### src/rtl/airi5c_spi_master_engine.sv
// SPI master shift engine: pops TX FIFO words, shifts them out on SCLK/MOSI, pushes MISO words to RX FIFO.
// Define AIRI5C_SPI_RX_STALL_EN to hold off new frames while the RX FIFO is full.
module airi5c_spi_master_engine #(
    parameter int DATA_WIDTH    = 8,
    parameter int CLK_DIV_WIDTH = 8
) (
    input  logic                     clk,
    input  logic                     reset,
    input  logic                     enable,
    input  logic                     cpol,
    input  logic                     cpha,
    input  logic [CLK_DIV_WIDTH-1:0] clk_div,
    input  logic                     tx_empty,
    input  logic [DATA_WIDTH-1:0]    tx_data,
    output logic                     tx_pop,
    input  logic                     rx_full,
    output logic                     rx_push,
    output logic [DATA_WIDTH-1:0]    rx_data,
    output logic                     sclk,
    output logic                     mosi,
    output logic                     ss_n,
    input  logic                     miso,
    output logic                     busy,
    output logic                     overflow
);
    localparam int EW = $clog2(2 * DATA_WIDTH) + 1;
    localparam logic [EW-1:0] LAST_EDGE = EW'(2 * DATA_WIDTH);

    typedef enum logic [1:0] {
        S_IDLE,
        S_SETUP,
        S_SHIFT,
        S_HOLD
    } state_t;

    state_t r_state;
    state_t w_next;

    logic [DATA_WIDTH-1:0]    r_tx_sr;
    logic [DATA_WIDTH-1:0]    r_rx_sr;
    logic [DATA_WIDTH-1:0]    r_rx_data;
    logic [CLK_DIV_WIDTH-1:0] r_div;
    logic [CLK_DIV_WIDTH-1:0] r_div_cnt;
    logic [EW-1:0]            r_edge_cnt;
    logic                     r_cpol;
    logic                     r_cpha;
    logic                     r_sclk;
    logic                     r_overflow;

    logic w_gate;
    logic w_start;
    logic w_tick;
    logic w_load;
    logic w_edge;
    logic w_done;
    logic w_push;
    logic w_sample;
    logic w_shift;
    logic w_ovf_set;

`ifdef AIRI5C_SPI_RX_STALL_EN
    assign w_gate    = ~rx_full;
    assign w_ovf_set = 1'b0;
`else
    assign w_gate    = 1'b1;
    assign w_ovf_set = (r_state == S_HOLD) & rx_full;
`endif

    assign w_start = enable & ~tx_empty & w_gate;
    assign w_tick  = (r_div_cnt == r_div);

    always_ff @(posedge clk or posedge reset) begin
        if (reset) r_state <= S_IDLE;
        else       r_state <= w_next;
    end

    always_comb begin
        w_next = r_state;
        w_load = 1'b0;
        w_edge = 1'b0;
        w_done = 1'b0;
        w_push = 1'b0;
        unique case (r_state)
            S_IDLE: begin
                if (w_start) begin
                    w_next = S_SETUP;
                    w_load = 1'b1;
                end
            end
            S_SETUP: begin
                if (w_tick) begin
                    w_next = S_SHIFT;
                    w_edge = 1'b1;
                end
            end
            S_SHIFT: begin
                if (w_tick) begin
                    if (r_edge_cnt == LAST_EDGE) begin
                        w_next = S_HOLD;
                        w_done = 1'b1;
                    end else begin
                        w_edge = 1'b1;
                    end
                end
            end
            S_HOLD: begin
                w_push = ~rx_full;
                if (w_start) begin
                    w_next = S_SETUP;
                    w_load = 1'b1;
                end else begin
                    w_next = S_IDLE;
                end
            end
            default: w_next = S_IDLE;
        endcase
    end

    // Even edges are leading; CPHA1 skips edge 0 since the MSB is preset in SETUP
    assign w_sample = w_edge & (r_cpha ? r_edge_cnt[0] : ~r_edge_cnt[0]);
    assign w_shift  = w_edge & (r_cpha ? (~r_edge_cnt[0] & (r_edge_cnt >= EW'(2)))
                                       : r_edge_cnt[0]);

    always_ff @(posedge clk or posedge reset) begin
        if (reset) begin
            r_tx_sr    <= '0;
            r_rx_sr    <= '0;
            r_rx_data  <= '0;
            r_div      <= '0;
            r_div_cnt  <= '0;
            r_edge_cnt <= '0;
            r_cpol     <= 1'b0;
            r_cpha     <= 1'b0;
            r_sclk     <= 1'b0;
            r_overflow <= 1'b0;
        end else begin
            if (w_load) begin
                r_tx_sr    <= tx_data;
                r_rx_sr    <= '0;
                r_cpol     <= cpol;
                r_cpha     <= cpha;
                r_div      <= clk_div;
                r_sclk     <= cpol;
                r_div_cnt  <= '0;
                r_edge_cnt <= '0;
            end else begin
                if (r_state == S_SETUP || r_state == S_SHIFT)
                    r_div_cnt <= w_tick ? '0 : r_div_cnt + CLK_DIV_WIDTH'(1);
                if (w_edge) begin
                    r_sclk     <= ~r_sclk;
                    r_edge_cnt <= r_edge_cnt + EW'(1);
                end
                if (w_sample) r_rx_sr <= {r_rx_sr[DATA_WIDTH-2:0], miso};
                if (w_shift)  r_tx_sr <= {r_tx_sr[DATA_WIDTH-2:0], 1'b0};
                if (w_done)   r_rx_data <= r_rx_sr;
            end
            if (!enable)        r_overflow <= 1'b0;
            else if (w_ovf_set) r_overflow <= 1'b1;
        end
    end

    assign tx_pop   = w_load & ~reset;
    assign rx_push  = w_push;
    assign rx_data  = r_rx_data;
    assign sclk     = reset ? 1'b0 : ((r_state == S_IDLE) ? cpol : r_sclk);
    assign mosi     = (r_state != S_IDLE) & r_tx_sr[DATA_WIDTH-1];
    assign ss_n     = (r_state == S_IDLE);
    assign busy     = (r_state != S_IDLE);
    assign overflow = r_overflow;
    // r_cpol only seeds r_sclk at load; kept for readability of the latched mode
    logic w_unused;
    assign w_unused = r_cpol;

endmodule

### config.mk
export PLATFORM = ihp-sg13g2
export DESIGN_NAME = airi5c_spi_master_engine
export DESIGN_NICKNAME = d
export VERILOG_FILES = /design/src/rtl/airi5c_spi_master_engine.sv
export SDC_FILE = /design/constraint.sdc
export NUM_CORES = 1
export LEC_CHECK = 0
export BUFFER_PORTS_ARGS = -buffer_cell sg13g2_buf_2
export CAP_MARGIN = 5
export CORE_ASPECT_RATIO = 1.75
export CORE_UTILIZATION = 50
export CTS_BUF_LIST = sg13g2_buf_2 sg13g2_buf_4 sg13g2_buf_8
export DETAILED_ROUTE_END_ITERATION = 10
export MAX_ROUTING_LAYER = Metal4
export PLACE_DENSITY = 0.73
export SLEW_MARGIN = 0
export SYNTH_ARGS = -nofsm -noshare
export SYNTH_HDL_FRONTEND = slang
export SYNTH_SLANG_ARGS = --single-unit
### constraint.sdc
create_clock -name clk -period 1.5 [get_ports clk]
set_input_delay 0.075 -clock clk [delete_from_list [all_inputs] [get_ports clk]]
set_output_delay 0.075 -clock clk [all_outputs]
set_load 0.005 [all_outputs]
* Word-level counts from Yosys, hierarchy flattened
Index checks and enable logic that the tools add are counted.
Cells by class: reductions and logical operators 10, bitwise operators 13, add/sub/neg operators 2, muxes and demuxes 33, order comparisons 1, $mul 0, equal/unequal tests 10, shift operators 0, divide/modulo/power cells 0
Operators with widths (number):
- $mux 8 | 7
- $mux 1 | 18
- $mux 5 | 2
- $reduce_bool 2->1 | 5
- $add 8x1->8 const B | 1
- $eq 8x8->1 | 1
- $mux 2 | 4
- $pmux 2 s4 | 1
- $and 1x1->1 | 7
- $ne 2x2->1 const B | 3
- $not 1->1 | 6
- $add 5x1->5 const B | 1
- $eq 5x5->1 const B | 1
- $ge 5x2->1 const B | 1
- $eq 2x2->1 const B | 2
- $ne 2x1->1 const B | 2
- $reduce_and 4->1 | 1
- $eq 2x1->1 const B | 1
- $logic_not 2->1 | 1
- $pmux 1 s2 | 1
- $reduce_and 2->1 | 1
- $reduce_or 2->1 | 1
- $logic_or 1x1->1 | 1
Word-level totals: ROM bits 0, memory bits (writable) 0, word-level logic and storage cells 79, memories kept 0, latch bits 0, bits of input ports 24, register bits 50, output and inout port bits 15

* Logic depth before layout (Yosys ltp)
Gate-level depths: netlist of the first run.
word-level depth 7, gate-level depth with buffers 8, mapped depth without buffers 5

* Least setup slack after synthesis of the first run
Ideal clock, no wire load.
path kind register to register, start reg r_div_cnt[2], end reg r_tx_sr[1], required time 1.378 ns, buffers on the path 0, setup time 0.122 ns, period minus slack after synthesis 1.365 ns, path slack 0.135 ns, arrival time 1.244 ns, cell stages (with the launch flop) 6, cells stage by stage dfrbpq_1 > xnor2_1 > nand4_1 > nor4_2 > mux2_1 > mux2_1
Between the ends: word-level cells in the longest chain between the ends 5, elaborated cells on any way between the ends 6, classes of those cells 1 x eq/ne; 3 x mux; 1 x bitwise; 1 x reduce/logical
RTL lines:
- start: declaration | line 43 | logic [CLK_DIV_WIDTH-1:0] r_div_cnt;
- start signal: assignment | line 148 | r_div_cnt <= w_tick ? '0 : r_div_cnt + CLK_DIV_WIDTH'(1);
- $eq 8x8->1 (*) | line 70 | assign w_tick = (r_div_cnt == r_div);
- $mux 1 (on tied branches) | line 97, 91
- $pmux 1 s2 (*) | line 83 | unique case (r_state)
- $and 1x1->1 (*) | line 121 | assign w_shift = w_edge & (r_cpha ? (~r_edge_cnt[0] & (r_edge_cnt >= EW'(2)))
- $reduce_bool 2->1 (no source line) (*)
- end signal: assignment | line 138 | r_tx_sr <= tx_data;
- end signal: assignment | line 154 | if (w_shift) r_tx_sr <= {r_tx_sr[DATA_WIDTH-2:0], 1'b0};
- end: declaration | line 39 | logic [DATA_WIDTH-1:0] r_tx_sr;
Mark *: on every way between the ends. The rest lies on a longest branch, timed or not. A chain may end at the register's enable or synchronous reset.

* Worst setup path after layout of the first run
start reg r_div_cnt[2], end reg r_tx_sr[7]
The elaborated chain is that of the path after synthesis.

==> summary.md, run 1 <==
| Metric | Value |
|---|---|
| Vias in the first global route | `1964` |
| Num Clock Sinks | `50` |
| Cts bufs inserted | `9` |
| Number of placement rows | `33` |
| Fin crit period | `1.392 ns` |
| Crit-path max FO | `8` |
| DRT antenna net count | `0` |
| RSZ-0062 raised after global routing | `false` |
| Max Root-Sink Buffers | `2` |
| Synth top area cells | `dfrbpq_1 (53%), mux2_1 (14%), o21ai_1 (4.0%)` |
| Final wirelength | `7714 um` |
| Worst path bufs/invs | `1` |
| Syn Inst Count | `233` |
| Post-Syn Area | `4587 um2` |
| Cell family with most CP delay | `simple AND/OR/NAND/NOR gates` |
| Number of antenna violations at the first check in global routing | `0` |
| DR WL/cell | `~25 um` |
| Slew Viols, Final | `0` |
| Final setup TNS | `0 ns` |
| Largest net degree at the start of global routing | `9` |
| Startpoint types | `register` |
| Die Ht | `161.7 um` |
| Die area | `17370 um2` |
| Area growth syn-to-layout | `14.60%` |
| Worst r2r dst | `r_tx_sr[7]` |
| CP arrival | `1.51 ns` |
| Port Buffers | `38` |
| Global-route wire length before repair | `approximately 12000 um` |
| Vias post-DR | `1877` |
| Die Wd | `107.4 um` |
| Endpoints failing setup | `0` |
| Slew @ Worst Pin | `0.2646 ns` |
| Number of I/O pins | `39` |
| Tap cells | `0` |
| Setup crit end kind | `register` |
| Ratio of cells with drive above 1 in the final layout | `20.00%` |
| Final instance area | `5256 um2` |
| Worst Skew | `0.008267 ns` |
| # diodes | `0` |
| #FFs+latches synth | `50` |
| Hold path start | `rx_full` |
| CTS Root Cell | `buf_4` |
| Ratio of routed vias to standard cells | `6.154` |
| RePlAce Congestion | `0.5656` |
| Starting Density | `roughly 51%` |
| Count of different cell masters after synthesis | `33` |
| Slowest-stage cell, CP | `dfrbpq_1` |
| DR DRC count | `0` |
| Critical path class | `register to register` |
| Total track usage | `8.965%` |
| Post-synth top area cell | `dfrbpq_1` |
| Clk pin slew, worst setup/hold paths | `approximately 0.050 ns` |
| Worst-Skew Late Latency | `roughly 0.23 ns` |
| Crit-path cells | `xnor2_1 -> nand4_1 -> nor4_2 -> buf_2 -> mux2_1 -> mux2_1` |
| Commonest cells in the netlist | `dfrbpq_1 (50), mux2_1 (35), o21ai_1 (20)` |
| 1st-iter DRT viols | `104` |
| Fillcell total | `488` |
| RR Startpoint | `r_div_cnt[2]` |
| Synth Net Count | `257` |
| Pleak | `0.2596 uW` |
| CTS tree | `built` |
| Worst Reg-to-Reg Cells | `6` |
| Hold path cells | `3` |
| Synth Warn # | `1` |
| Final Hold Fails | `0` |
| Worst Hold Class | `primary input to register` |
| Peak supply drop | `7.888 mV` |
| Main synth FF type | `dfrbpq_1` |
| Hold Crit Endpoint | `overflow` |
| Critical Path RT | `between 1.5 and 2 ns` |
| Status | `finished, final reports clean` |
| Max-fanout violation count | `0` |
| Reg2Reg Setup Slack | `between 0.1 and 0.15 ns` |
| Final worst-path cycle share | `92.78%` |
| DR WL Metal3 | `2634 um` |
| Count leader, synth | `dfrbpq_1` |
| Area share of the largest cell type after synthesis | `53.40%` |
| First-pass DRT Iterations | `4` |
| Largest stage delay, worst path | `0.25 ns` |
| Grt total ovfl | `0` |
| Area of placed instances | `5035 um2` |
| Pwr Density | `728.0 nW/um2` |
| Worst slew margin | `around 90%` |
| Max-Cap Viols | `0` |
| Wl on Metal2 | `approximately 4700 um` |
| Core Area | `8981 um2` |
| Detailed placement HPWL | `6062 um` |
| Top cell by count, worst path | `mux2_1` |
| Final #Nets | `325` |
| Syn avg cell area | `19.69 um2` |
| DR WL Metal4 | `350 um` |
| Sequential area share after synthesis | `about 53%` |
| F_max | `718.6 MHz` |
| CTS H-Tree Depth | `3` |
how the worst max path moves through the flow:
stage | startpoint | to | slack (ns) | cells after the start
2_1_floorplan | r_div_cnt[2] | r_tx_sr[1] | 0.13 | 5
3_3_place_gp | r_div_cnt[2] | r_tx_sr[3] | 0.17 | 6
3_5_place_dp | r_div_cnt[4] | r_tx_sr[1] | 0.12 | 6
4_1_cts | r_div_cnt[4] | r_tx_sr[7] | 0.1 | 6
5_1_grt | r_div_cnt[2] | r_tx_sr[7] | 0.003 | 6
6_report | r_div_cnt[2] | r_tx_sr[7] | 0.11 | 6
worst min-delay path, delay by kind of cell:
kind                   cells  cell delay (ns)
and+or+nand+nor            1             0.03
AOI/OAI and AO/OA          1             0.06
buffers and inverters      1             0.06
layer usage:
layer   part of all wire [%]  global-route usage, %
Metal4                   4.5                 0.6151
Metal2                    61                  18.16
Metal3                    34                  8.281
Metal5                     0                      -
registers in the layout, indices dropped and copies added (netlist names):
register    flops
overflow        1
r_cpha          1
r_div           8
r_div_cnt       8
r_edge_cnt      5
r_rx_sr         8
r_sclk          1
r_state         2
r_tx_sr         8
rx_data         8
logic make-up (layout without fill, tap and decap cells):
| family | count (synthesis) | in the layout | share of synthesized area (%) |
|---|---|---|---|
| muxes | 36 | 36 | 14.28 |
| xor gates and xnor gates | 13 | 13 | 4.114 |
| DFF | 50 | 50 | 53.40 |
| AOI/OAI and AO/OA | 39 | 39 | 8.502 |
| and+or+nand+nor | 74 | 74 | 15.74 |
| buffers and inverters | 21 | 93 | 3.956 |
cell usage in the layout (no fill, tap or decap), drive strengths merged:
master and n:
nor3 3, or2 2, a21o 5, a221oi 2, dfrbpq 50, o21ai 20, buf 73, nand2b 8
nor2b 6, nand2 13, nand3b 1, and2 9, nor4 2, a22oi 4, dlygate4sd3 3, and3 1
xor2 4, nand3 6, mux2 36, or3 3, xnor2 9, and4 4, a21oi 8, inv 17
nand4 8, nor2 8
power breakdown:
group	switching [uW]	internal [uW]	total, uW
sequential	197	2260	2450
clock	296	233	530
combinational	403	441	844
total	896	2930	3830
cell type report:
cell class	count	area, um2	share of cell area, %
sequential	50	2451	46.63
multi-input combinational	162	1956	37.21
timing repair buffer	67	626.0	11.91
clock buffer	9	130.6	2.485
inverter	11	59.88	1.139
clock inverter	6	32.66	0.6213
metrics by stage:
| stage | std cells | power [uW] | setup WS, ns | hold WS (ns) | utilization (%) |
|---|---|---|---|---|---|
| finish | 305 | 3826 | 0.1084 | 0.02657 | 58.53 |
| global route | 305 | 4011 | 0.002813 | 0.001091 | 58.53 |
| CTS | 304 | 3827 | 0.09759 | 0.01845 | 58.42 |
| detailed placement | 286 | 3304 | 0.1186 | 0.2385 | 56.06 |
| global placement | 286 | 3279 | 0.1662 | 0.2337 | 56.06 |
| floorplan | 233 | 3083 | 0.1346 | 0.1643 | - |
repair_timing:
action,CTS,global route
hold endpoints to repair,3,0
setup endpoints to repair,0,6
hold buffers,3,0
resized for setup,0,1
setup buffers,0,1
No activity file was read; power rests on OpenSTA's default activity.
==> run 2: changes to the inputs <==
--- a/config.mk
+++ b/config.mk
@@ -13,6 +13,7 @@
 export DETAILED_ROUTE_END_ITERATION = 10
 export MAX_ROUTING_LAYER = Metal4
 export PLACE_DENSITY = 0.73
+export RECOVER_POWER = 50
 export SLEW_MARGIN = 0
 export SYNTH_ARGS = -nofsm -noshare
 export SYNTH_HDL_FRONTEND = slang
==> run 2 against run 1 <==
Die area is the same. Critical path depth is the same. Via count grew 0.69%. Combinational power is essentially flat. Hold slack lost 0.00068 ns. Sequential power is essentially flat. Final area shrank 0.52%. First-iteration DRC count grew 30%.
==> summary.md, run 2 (synthesized netlist as in run 1, its figures left out) <==
| Metric | Value |
|---|---|
| Total track usage | `8.965% (unchanged)` |
| Startpoint types | `register` |
| Commonest non-fill, non-tap cell in the layout | `dfrbpq_1` |
| Max-fanout violation count | `0 (unchanged)` |
| DR WL Metal4 | `362 um (+3.4%)` |
| Die Ht | `161.7 um (unchanged)` |
| Max layer used | `Metal4` |
| CP arrival | `1.51 ns (about the same)` |
| Share of power burned in the clock network | `13.9% (about the same)` |
| Combinational power share | `22.0% (about the same)` |
| Port Buffers | `38 (unchanged)` |
| Status | `finished, final reports clean` |
| Endpoints failing setup | `0 (unchanged)` |
| Flop pwr share | `64.1% (about the same)` |
| Net Sw Frac | `23.41% (about the same)` |
| Ratio of cells with drive above 1 in the final layout | `16.07% (-3.9 points)` |
| Num Clock Sinks | `50 (unchanged)` |
| Top cell by count, worst path | `mux2_1` |
| Final Hold Fails | `0 (unchanged)` |
| Worst Skew | `0.008306 ns (+0.00003957 ns)` |
| Ratio of routed vias to standard cells | `6.197 (+0.69%)` |
| Critical path class | `register to register` |
| Worst Reg-to-Reg Cells | `6 (unchanged)` |
| Largest stage delay, worst path | `0.25 ns (about the same)` |
| Hold path start | `rx_full` |
| DRT antenna net count | `0 (unchanged)` |
| Final worst-path cycle share | `93.04% (+0.27 points)` |
| Grt total ovfl | `0 (unchanged)` |
| Starting Density | `51.07% (unchanged)` |
| CTS H-Tree Depth | `3 (unchanged)` |
| RePlAce Congestion | `0.5656 (unchanged)` |
| 1st-iter DRT viols | `135 (+30%)` |
| CTS Root Cell | `buf_4` |
| Internal power | `2928 uW (about the same)` |
| Slew @ Worst Pin | `0.2640 ns (-0.0005932 ns)` |
| Critical Path RT | `1.61 ns (about the same)` |
| Hold Slack | `0.02589 ns (-0.0006757 ns)` |
| Fin crit period | `1.396 ns (+0.004017 ns)` |
| Fillcell total | `494 (+1.2%)` |
| RSZ-0062 raised after global routing | `false` |
| Pleak | `0.2592 uW (-0.14%)` |
| Worst Slack Setup Final | `0.1044 ns (-0.004017 ns)` |
| Worst Hold Class | `primary input to register` |
| Global-route wire length before repair | `12410 um (unchanged)` |
| First-pass DRT Iterations | `4 (unchanged)` |
| Vias post-DR | `1890 (+0.69%)` |
| Post-route insts no fill | `305 (unchanged)` |
| Slowest-stage cell, CP | `dfrbpq_1` |
| Die Wd | `107.4 um (unchanged)` |
| Max Root-Sink Buffers | `2 (unchanged)` |
| Peak supply drop | `7.895 mV (about the same)` |
| Vias in the first global route | `1964 (unchanged)` |
| Core Area | `8981 um2 (unchanged)` |
| CTS tree | `built` |
| Sw power | `894.9 uW (-0.11%)` |
| DR DRC count | `0 (unchanged)` |
| RR Startpoint | `r_div_cnt[2]` |
| F_max | `716.5 MHz (-0.29%)` |
| Worst-Skew Late Latency | `0.23 ns (about the same)` |
| DR WL/cell | `25.21 um (-0.32%)` |
| Pwr Density | `731.2 nW/um2 (+0.45%)` |
| Dpl ws | `0.1186 ns (unchanged)` |
| DR WL Metal3 | `2623 um (-0.42%)` |
| Number of I/O pins | `39 (unchanged)` |
| Tap cells | `0 (unchanged)` |
| Crit-path max FO | `8 (unchanged)` |
| Final setup TNS | `0 ns (unchanged)` |
| Cts bufs inserted | `9 (unchanged)` |
| Number of placement rows | `33 (unchanged)` |
| Hold path cells | `3 (unchanged)` |
| Largest net degree at the start of global routing | `9 (unchanged)` |
| Setup crit end kind | `register` |
| Area growth syn-to-layout | `14.00%` |
| Crit-path cells | `xnor2_1 -> nand4_1 -> nor4_2 -> buf_2 -> mux2_1 -> mux2_1` |
| Detailed placement HPWL | `6062 um (unchanged)` |
| Hold Crit Endpoint | `overflow` |
| Layout Utilization | `58.22% (-0.30 points)` |
| # diodes | `0 (unchanged)` |
| Number of antenna violations at the first check in global routing | `0 (unchanged)` |
| Most frequent cells in the layout | `dfrbpq_1 (49), mux2_1 (35), buf_1 (33), buf_2 (29), o21ai_1 (20)` |
| Reg2Reg Setup Slack | `0.10 ns (about the same)` |
| Worst slew margin | `89.47% (about the same)` |
| Wl on Metal2 | `4702 um (-0.59%)` |
| Max-Cap Viols | `0 (unchanged)` |
| Slew Viols, Final | `0 (unchanged)` |
| Final #Nets | `325 (unchanged)` |
| Die area | `17370 um2 (unchanged)` |
| Final wirelength | `7689 um (-0.32%)` |
| Clk pin slew, worst setup/hold paths | `0.05 ns (about the same)` |
| Worst r2r dst | `r_tx_sr[4]` |
| DP Cell Count | `286 (unchanged)` |
## run 2: cell types whose count changed in the layout (fill, tap and decap cells not counted)
cell   previous run  this run
buf_1            21        33
buf_4            10         9
buf_2            40        29
## run 2: worst max-delay path by stage
stage	slack, ns	to	startpoint
4_1_cts	0.1	r_tx_sr[7]	r_div_cnt[4]
3_5_place_dp	0.12	r_tx_sr[1]	r_div_cnt[4]
3_3_place_gp	0.17	r_tx_sr[3]	r_div_cnt[2]
5_1_grt	0.003	r_tx_sr[7]	r_div_cnt[2]
6_report	0.10	r_tx_sr[4]	r_div_cnt[2]
2_1_floorplan	0.13	r_tx_sr[1]	r_div_cnt[2]
## run 2: worst max-delay path: cells and delay by family (launching register included)
family                 cells  cell delay, ns
flip-flops                 1            0.25
multiplexers               2            0.30
buffers and inverters      1            0.18
AND/OR/NAND/NOR            2            0.43
XOR/XNOR                   1            0.13
## run 2: stage by stage
stage                     total power [uW]  instance area, um2
after floorplan                       3083                4587
after global placement                3279                5035
after detailed placement              3304                5035
after CTS                             3827                5247
after global routing                  4009                5229
final                                 3824                5229
## run 2: power groups by stage
stage / registers, uW / clock network, uW / logic, uW
2_1_floorplan: 2410 / 0 / 674
3_3_place_gp: 2470 / 0 / 810
3_5_place_dp: 2480 / 0 / 826
4_1_cts: 2450 / 538 / 838
5_1_grt: 2480 / 597 / 932
6_report: 2450 / 530 / 843
## run 2: area by class of cell
cell class / instances / area (um2) / area share [%]
clock buffers: 9 / 130.6 / 2.498
clock inverters: 6 / 32.66 / 0.6246
inverters: 11 / 59.88 / 1.145
flip-flops and latches: 50 / 2451 / 46.88
multi-input cells: 162 / 1956 / 37.40
repair buffers: 67 / 598.8 / 11.45
## run 2: what timing repair did
action	in CTS	in global routing
setup buffers	0	1
hold buffers	3	0
resized for setup	0	1
endpoints found under the hold margin	3	0
endpoints found under the setup margin	0	6
## run 2: metal layers
layer | vias up | track usage [%]
Metal1 | 1005 | -
Metal2 | 837 | 18.16
Metal3 | 48 | 8.281
Metal4 | 0 | 0.6151
Metal5 | - | -
==> run 3: changes to the inputs <==
--- a/config.mk
+++ b/config.mk
@@ -8,11 +8,12 @@
 export BUFFER_PORTS_ARGS = -buffer_cell sg13g2_buf_2
 export CAP_MARGIN = 5
 export CORE_ASPECT_RATIO = 1.75
-export CORE_UTILIZATION = 50
+export CORE_UTILIZATION = 55
 export CTS_BUF_LIST = sg13g2_buf_2 sg13g2_buf_4 sg13g2_buf_8
 export DETAILED_ROUTE_END_ITERATION = 10
+export GPL_ROUTABILITY_DRIVEN = 0
 export MAX_ROUTING_LAYER = Metal4
-export PLACE_DENSITY = 0.73
+export PLACE_DENSITY = 0.79
 export RECOVER_POWER = 50
 export SLEW_MARGIN = 0
 export SYNTH_ARGS = -nofsm -noshare
==> run 3 against run 2 <==
Critical endpoint unchanged. Sequential share of layout area is essentially flat. First-iteration DRC count unchanged. Sequential cell count is the same. Final area about the same. Final cell count increased by 0.66%. Combinational power increased by 2%. Largest power group unchanged.
==> summary.md, run 3 (synthesized netlist as in run 1, its figures left out) <==
| Metric | Value |
|---|---|
| Crit-path cells | `xnor2_1 -> nand4_1 -> nor4_2 -> buf_2 -> mux2_1 -> mux2_1` |
| Post-route insts no fill | `307 (+0.66%)` |
| DR WL/cell | `24.74 um (-1.9%)` |
| Number of placement rows | `31 (-6.1%)` |
| 1st-iter DRT viols | `135 (unchanged)` |
| Layout Utilization | `64.97% (+6.7 points)` |
| Critical Path RT | `1.61 ns (about the same)` |
| DP Cell Count | `291 (+1.7%)` |
| Slew Viols, Final | `0 (unchanged)` |
| Die Wd | `104.0 um (-3.1%)` |
| Pleak | `0.2023 uW (-22%)` |
| Final Hold Fails | `0 (unchanged)` |
| RSZ-0062 raised after global routing | `false` |
| Top cell by count, worst path | `mux2_1` |
| Global-route wire length before repair | `12200 um (-1.7%)` |
| First-pass DRT Iterations | `4 (unchanged)` |
| Combinational power share | `22.4% (+0.4 points)` |
| Port Buffers | `38 (unchanged)` |
| Critical path class | `register to register` |
| Final #Nets | `327 (+0.62%)` |
| RR Startpoint | `r_div_cnt[0]` |
| Core Area | `8043 um2 (-10%)` |
| Crit-path max FO | `7 (-1)` |
| Final worst-path cycle share | `90.00% (-3.0 points)` |
| Startpoint types | `register` |
| Status | `finished, final reports clean` |
| Reg2Reg Setup Slack | `0.15 ns (+0.05 ns)` |
| Setup crit end kind | `register` |
| Worst r2r dst | `r_tx_sr[4]` |
| Internal power | `2933 uW (+0.17%)` |
| DR WL Metal3 | `2439 um (-7.0%)` |
| Final instance area | `5225 um2 (about the same)` |
| Hold path cells | `3 (unchanged)` |
| Detailed placement HPWL | `6262 um (+3.3%)` |
| CP arrival | `1.46 ns (-0.05 ns)` |
| Vias post-DR | `1872 (-0.95%)` |
| Worst Hold Class | `primary input to register` |
| Most frequent cells in the layout | `dfrbpq_1 (50), buf_1 (36), mux2_1 (35), buf_2 (30), o21ai_1 (20)` |
| Fillcell total | `410 (-17%)` |
| Largest net degree at the start of global routing | `9 (unchanged)` |
| Cts bufs inserted | `9 (unchanged)` |
| Post-CTS Setup Bufs | `0 (unchanged)` |
| Sw power | `886.9 uW (-0.90%)` |
| Hold Crit Endpoint | `r_cpha` |
| Area growth syn-to-layout | `13.92% (about the same)` |
| CTS H-Tree Depth | `3 (unchanged)` |
| Die area | `16210 um2 (-6.7%)` |
| Commonest non-fill, non-tap cell in the layout | `dfrbpq_1` |
| Dpl ws | `0.09531 ns (-0.02324 ns)` |
| Worst slew margin | `91.05% (+1.6 points)` |
| Worst Skew | `0.004106 ns (-0.004200 ns)` |
| Endpoints failing setup | `0 (unchanged)` |
| Number of antenna violations at the first check in global routing | `0 (unchanged)` |
| Num Clock Sinks | `50 (unchanged)` |
| Pwr Density | `731.1 nW/um2 (about the same)` |
| Final wirelength | `7595 um (-1.2%)` |
| Max-Cap Viols | `0 (unchanged)` |
| Area of placed instances | `5064 um2 (+0.58%)` |
| DRT antenna net count | `0 (unchanged)` |
| Ratio of cells with drive above 1 in the final layout | `15.96% (-0.10 points)` |
| Final setup TNS | `0 ns (unchanged)` |
| Peak supply drop | `5.301 mV (-33%)` |
| Fin crit period | `1.350 ns (-0.04563 ns)` |
| Worst Reg-to-Reg Cells | `6 (unchanged)` |
| CTS tree | `built` |
| Slowest-stage cell, CP | `dfrbpq_1` |
| Max-fanout violation count | `0 (unchanged)` |
| Register Area | `2449 um2 (about the same)` |
| Die Ht | `155.8 um (-3.6%)` |
| Hold path start | `cpha` |
| Worst Slack Setup Final | `0.1500 ns (+0.04563 ns)` |
| Worst-Skew Late Latency | `0.23 ns (about the same)` |
| Wl on Metal2 | `4676 um (-0.55%)` |
| Area of the multi-input gates | `1956 um2 (unchanged)` |
| F_max | `740.7 MHz (+3.4%)` |
| Ratio of routed vias to standard cells | `6.098 (-1.6%)` |
| Total track usage | `9.695% (+0.73 points)` |
| Clk pin slew, worst setup/hold paths | `0.05 ns (about the same)` |
| Max Root-Sink Buffers | `2 (unchanged)` |
| Largest stage delay, worst path | `0.24 ns (about the same)` |
| Number of I/O pins | `39 (unchanged)` |
| Net Sw Frac | `23.21% (-0.19 points)` |
| CTS Root Cell | `buf_4` |
| Starting Density | `57.03% (+6.0 points)` |
| Vias in the first global route | `1910 (-2.7%)` |
| DR WL Metal4 | `480 um (+33%)` |
| Share of power burned in the clock network | `13.4% (-0.5 points)` |
| DR DRC count | `0 (unchanged)` |
| Flop pwr share | `64.2% (about the same)` |
| # diodes | `0 (unchanged)` |
| Tap cells | `0 (unchanged)` |
| Grt total ovfl | `0 (unchanged)` |
| Slew @ Worst Pin | `0.2245 ns (-0.03946 ns)` |
run 3: cell count changes in the layout (fill, tap and decap cells not counted), sizes merged:
| cell | previous run | this run |
|---|---|---|
| dlygate4sd3 | 3 | 1 |
| buf | 73 | 77 |
run 3: final cells by class:
type / count / area share [%]
Sequential cell: 50 / 46.88
Multi-Input combinational cell: 162 / 37.43
Timing Repair Buffer: 69 / 11.42
Clock buffer: 9 / 2.500
Inverter: 11 / 1.146
Clock inverter: 6 / 0.6250
run 3: how the worst max path moves through the flow:
stage            startpoint         end  slack [ns]  cells after the start
2_1_floorplan  r_div_cnt[2]  r_tx_sr[1]        0.13                      5
5_1_grt          r_state[1]  r_rx_sr[6]        0.06                      5
6_report       r_div_cnt[0]  r_tx_sr[4]        0.15                      6
4_1_cts        r_div_cnt[0]  r_tx_sr[4]        0.08                      6
3_5_place_dp   r_div_cnt[0]  r_tx_sr[4]         0.1                      6
3_3_place_gp   r_div_cnt[2]  r_tx_sr[7]        0.15                      6
run 3: per-stage QoR:
stage / hold WS [ns] / power [uW]
6_report: 0.01337 / 3820
5_1_grt: 0.008183 / 4016
4_1_cts: 0.002849 / 3838
3_5_place_dp: 0.2404 / 3334
3_3_place_gp: 0.2327 / 3302
2_1_floorplan: 0.1643 / 3083
run 3: critical path, delay by kind of cell, from the launching register on:
kind	cells	cell delay, ns
buffers and inverters	1	0.16
multiplexers	2	0.31
AND/OR/NAND/NOR	2	0.40
flip-flops	1	0.24
XOR/XNOR	1	0.13
run 3: what timing repair did:
action,CTS,global route
setup endpoints to repair,0,1
hold endpoints to repair,1,0
hold buffers,1,0
gates resized for setup,0,1
run 3: layer usage:
layer	track usage [%]	vias to the layer above	share of wire [%]
Metal1	-	1004	-
Metal2	20.77	818	62
Metal3	8.236	50	32
Metal4	0.5728	0	6.3
Metal5	-	-	0
run 3: power groups by stage:
stage	Sequential [uW]	Clock [uW]	Combinational, uW
final	2450	513	856
after global routing	2490	576	952
after CTS	2450	523	859
after detailed placement	2480	0	853
after global placement	2470	0	832
after floorplan	2410	0	674
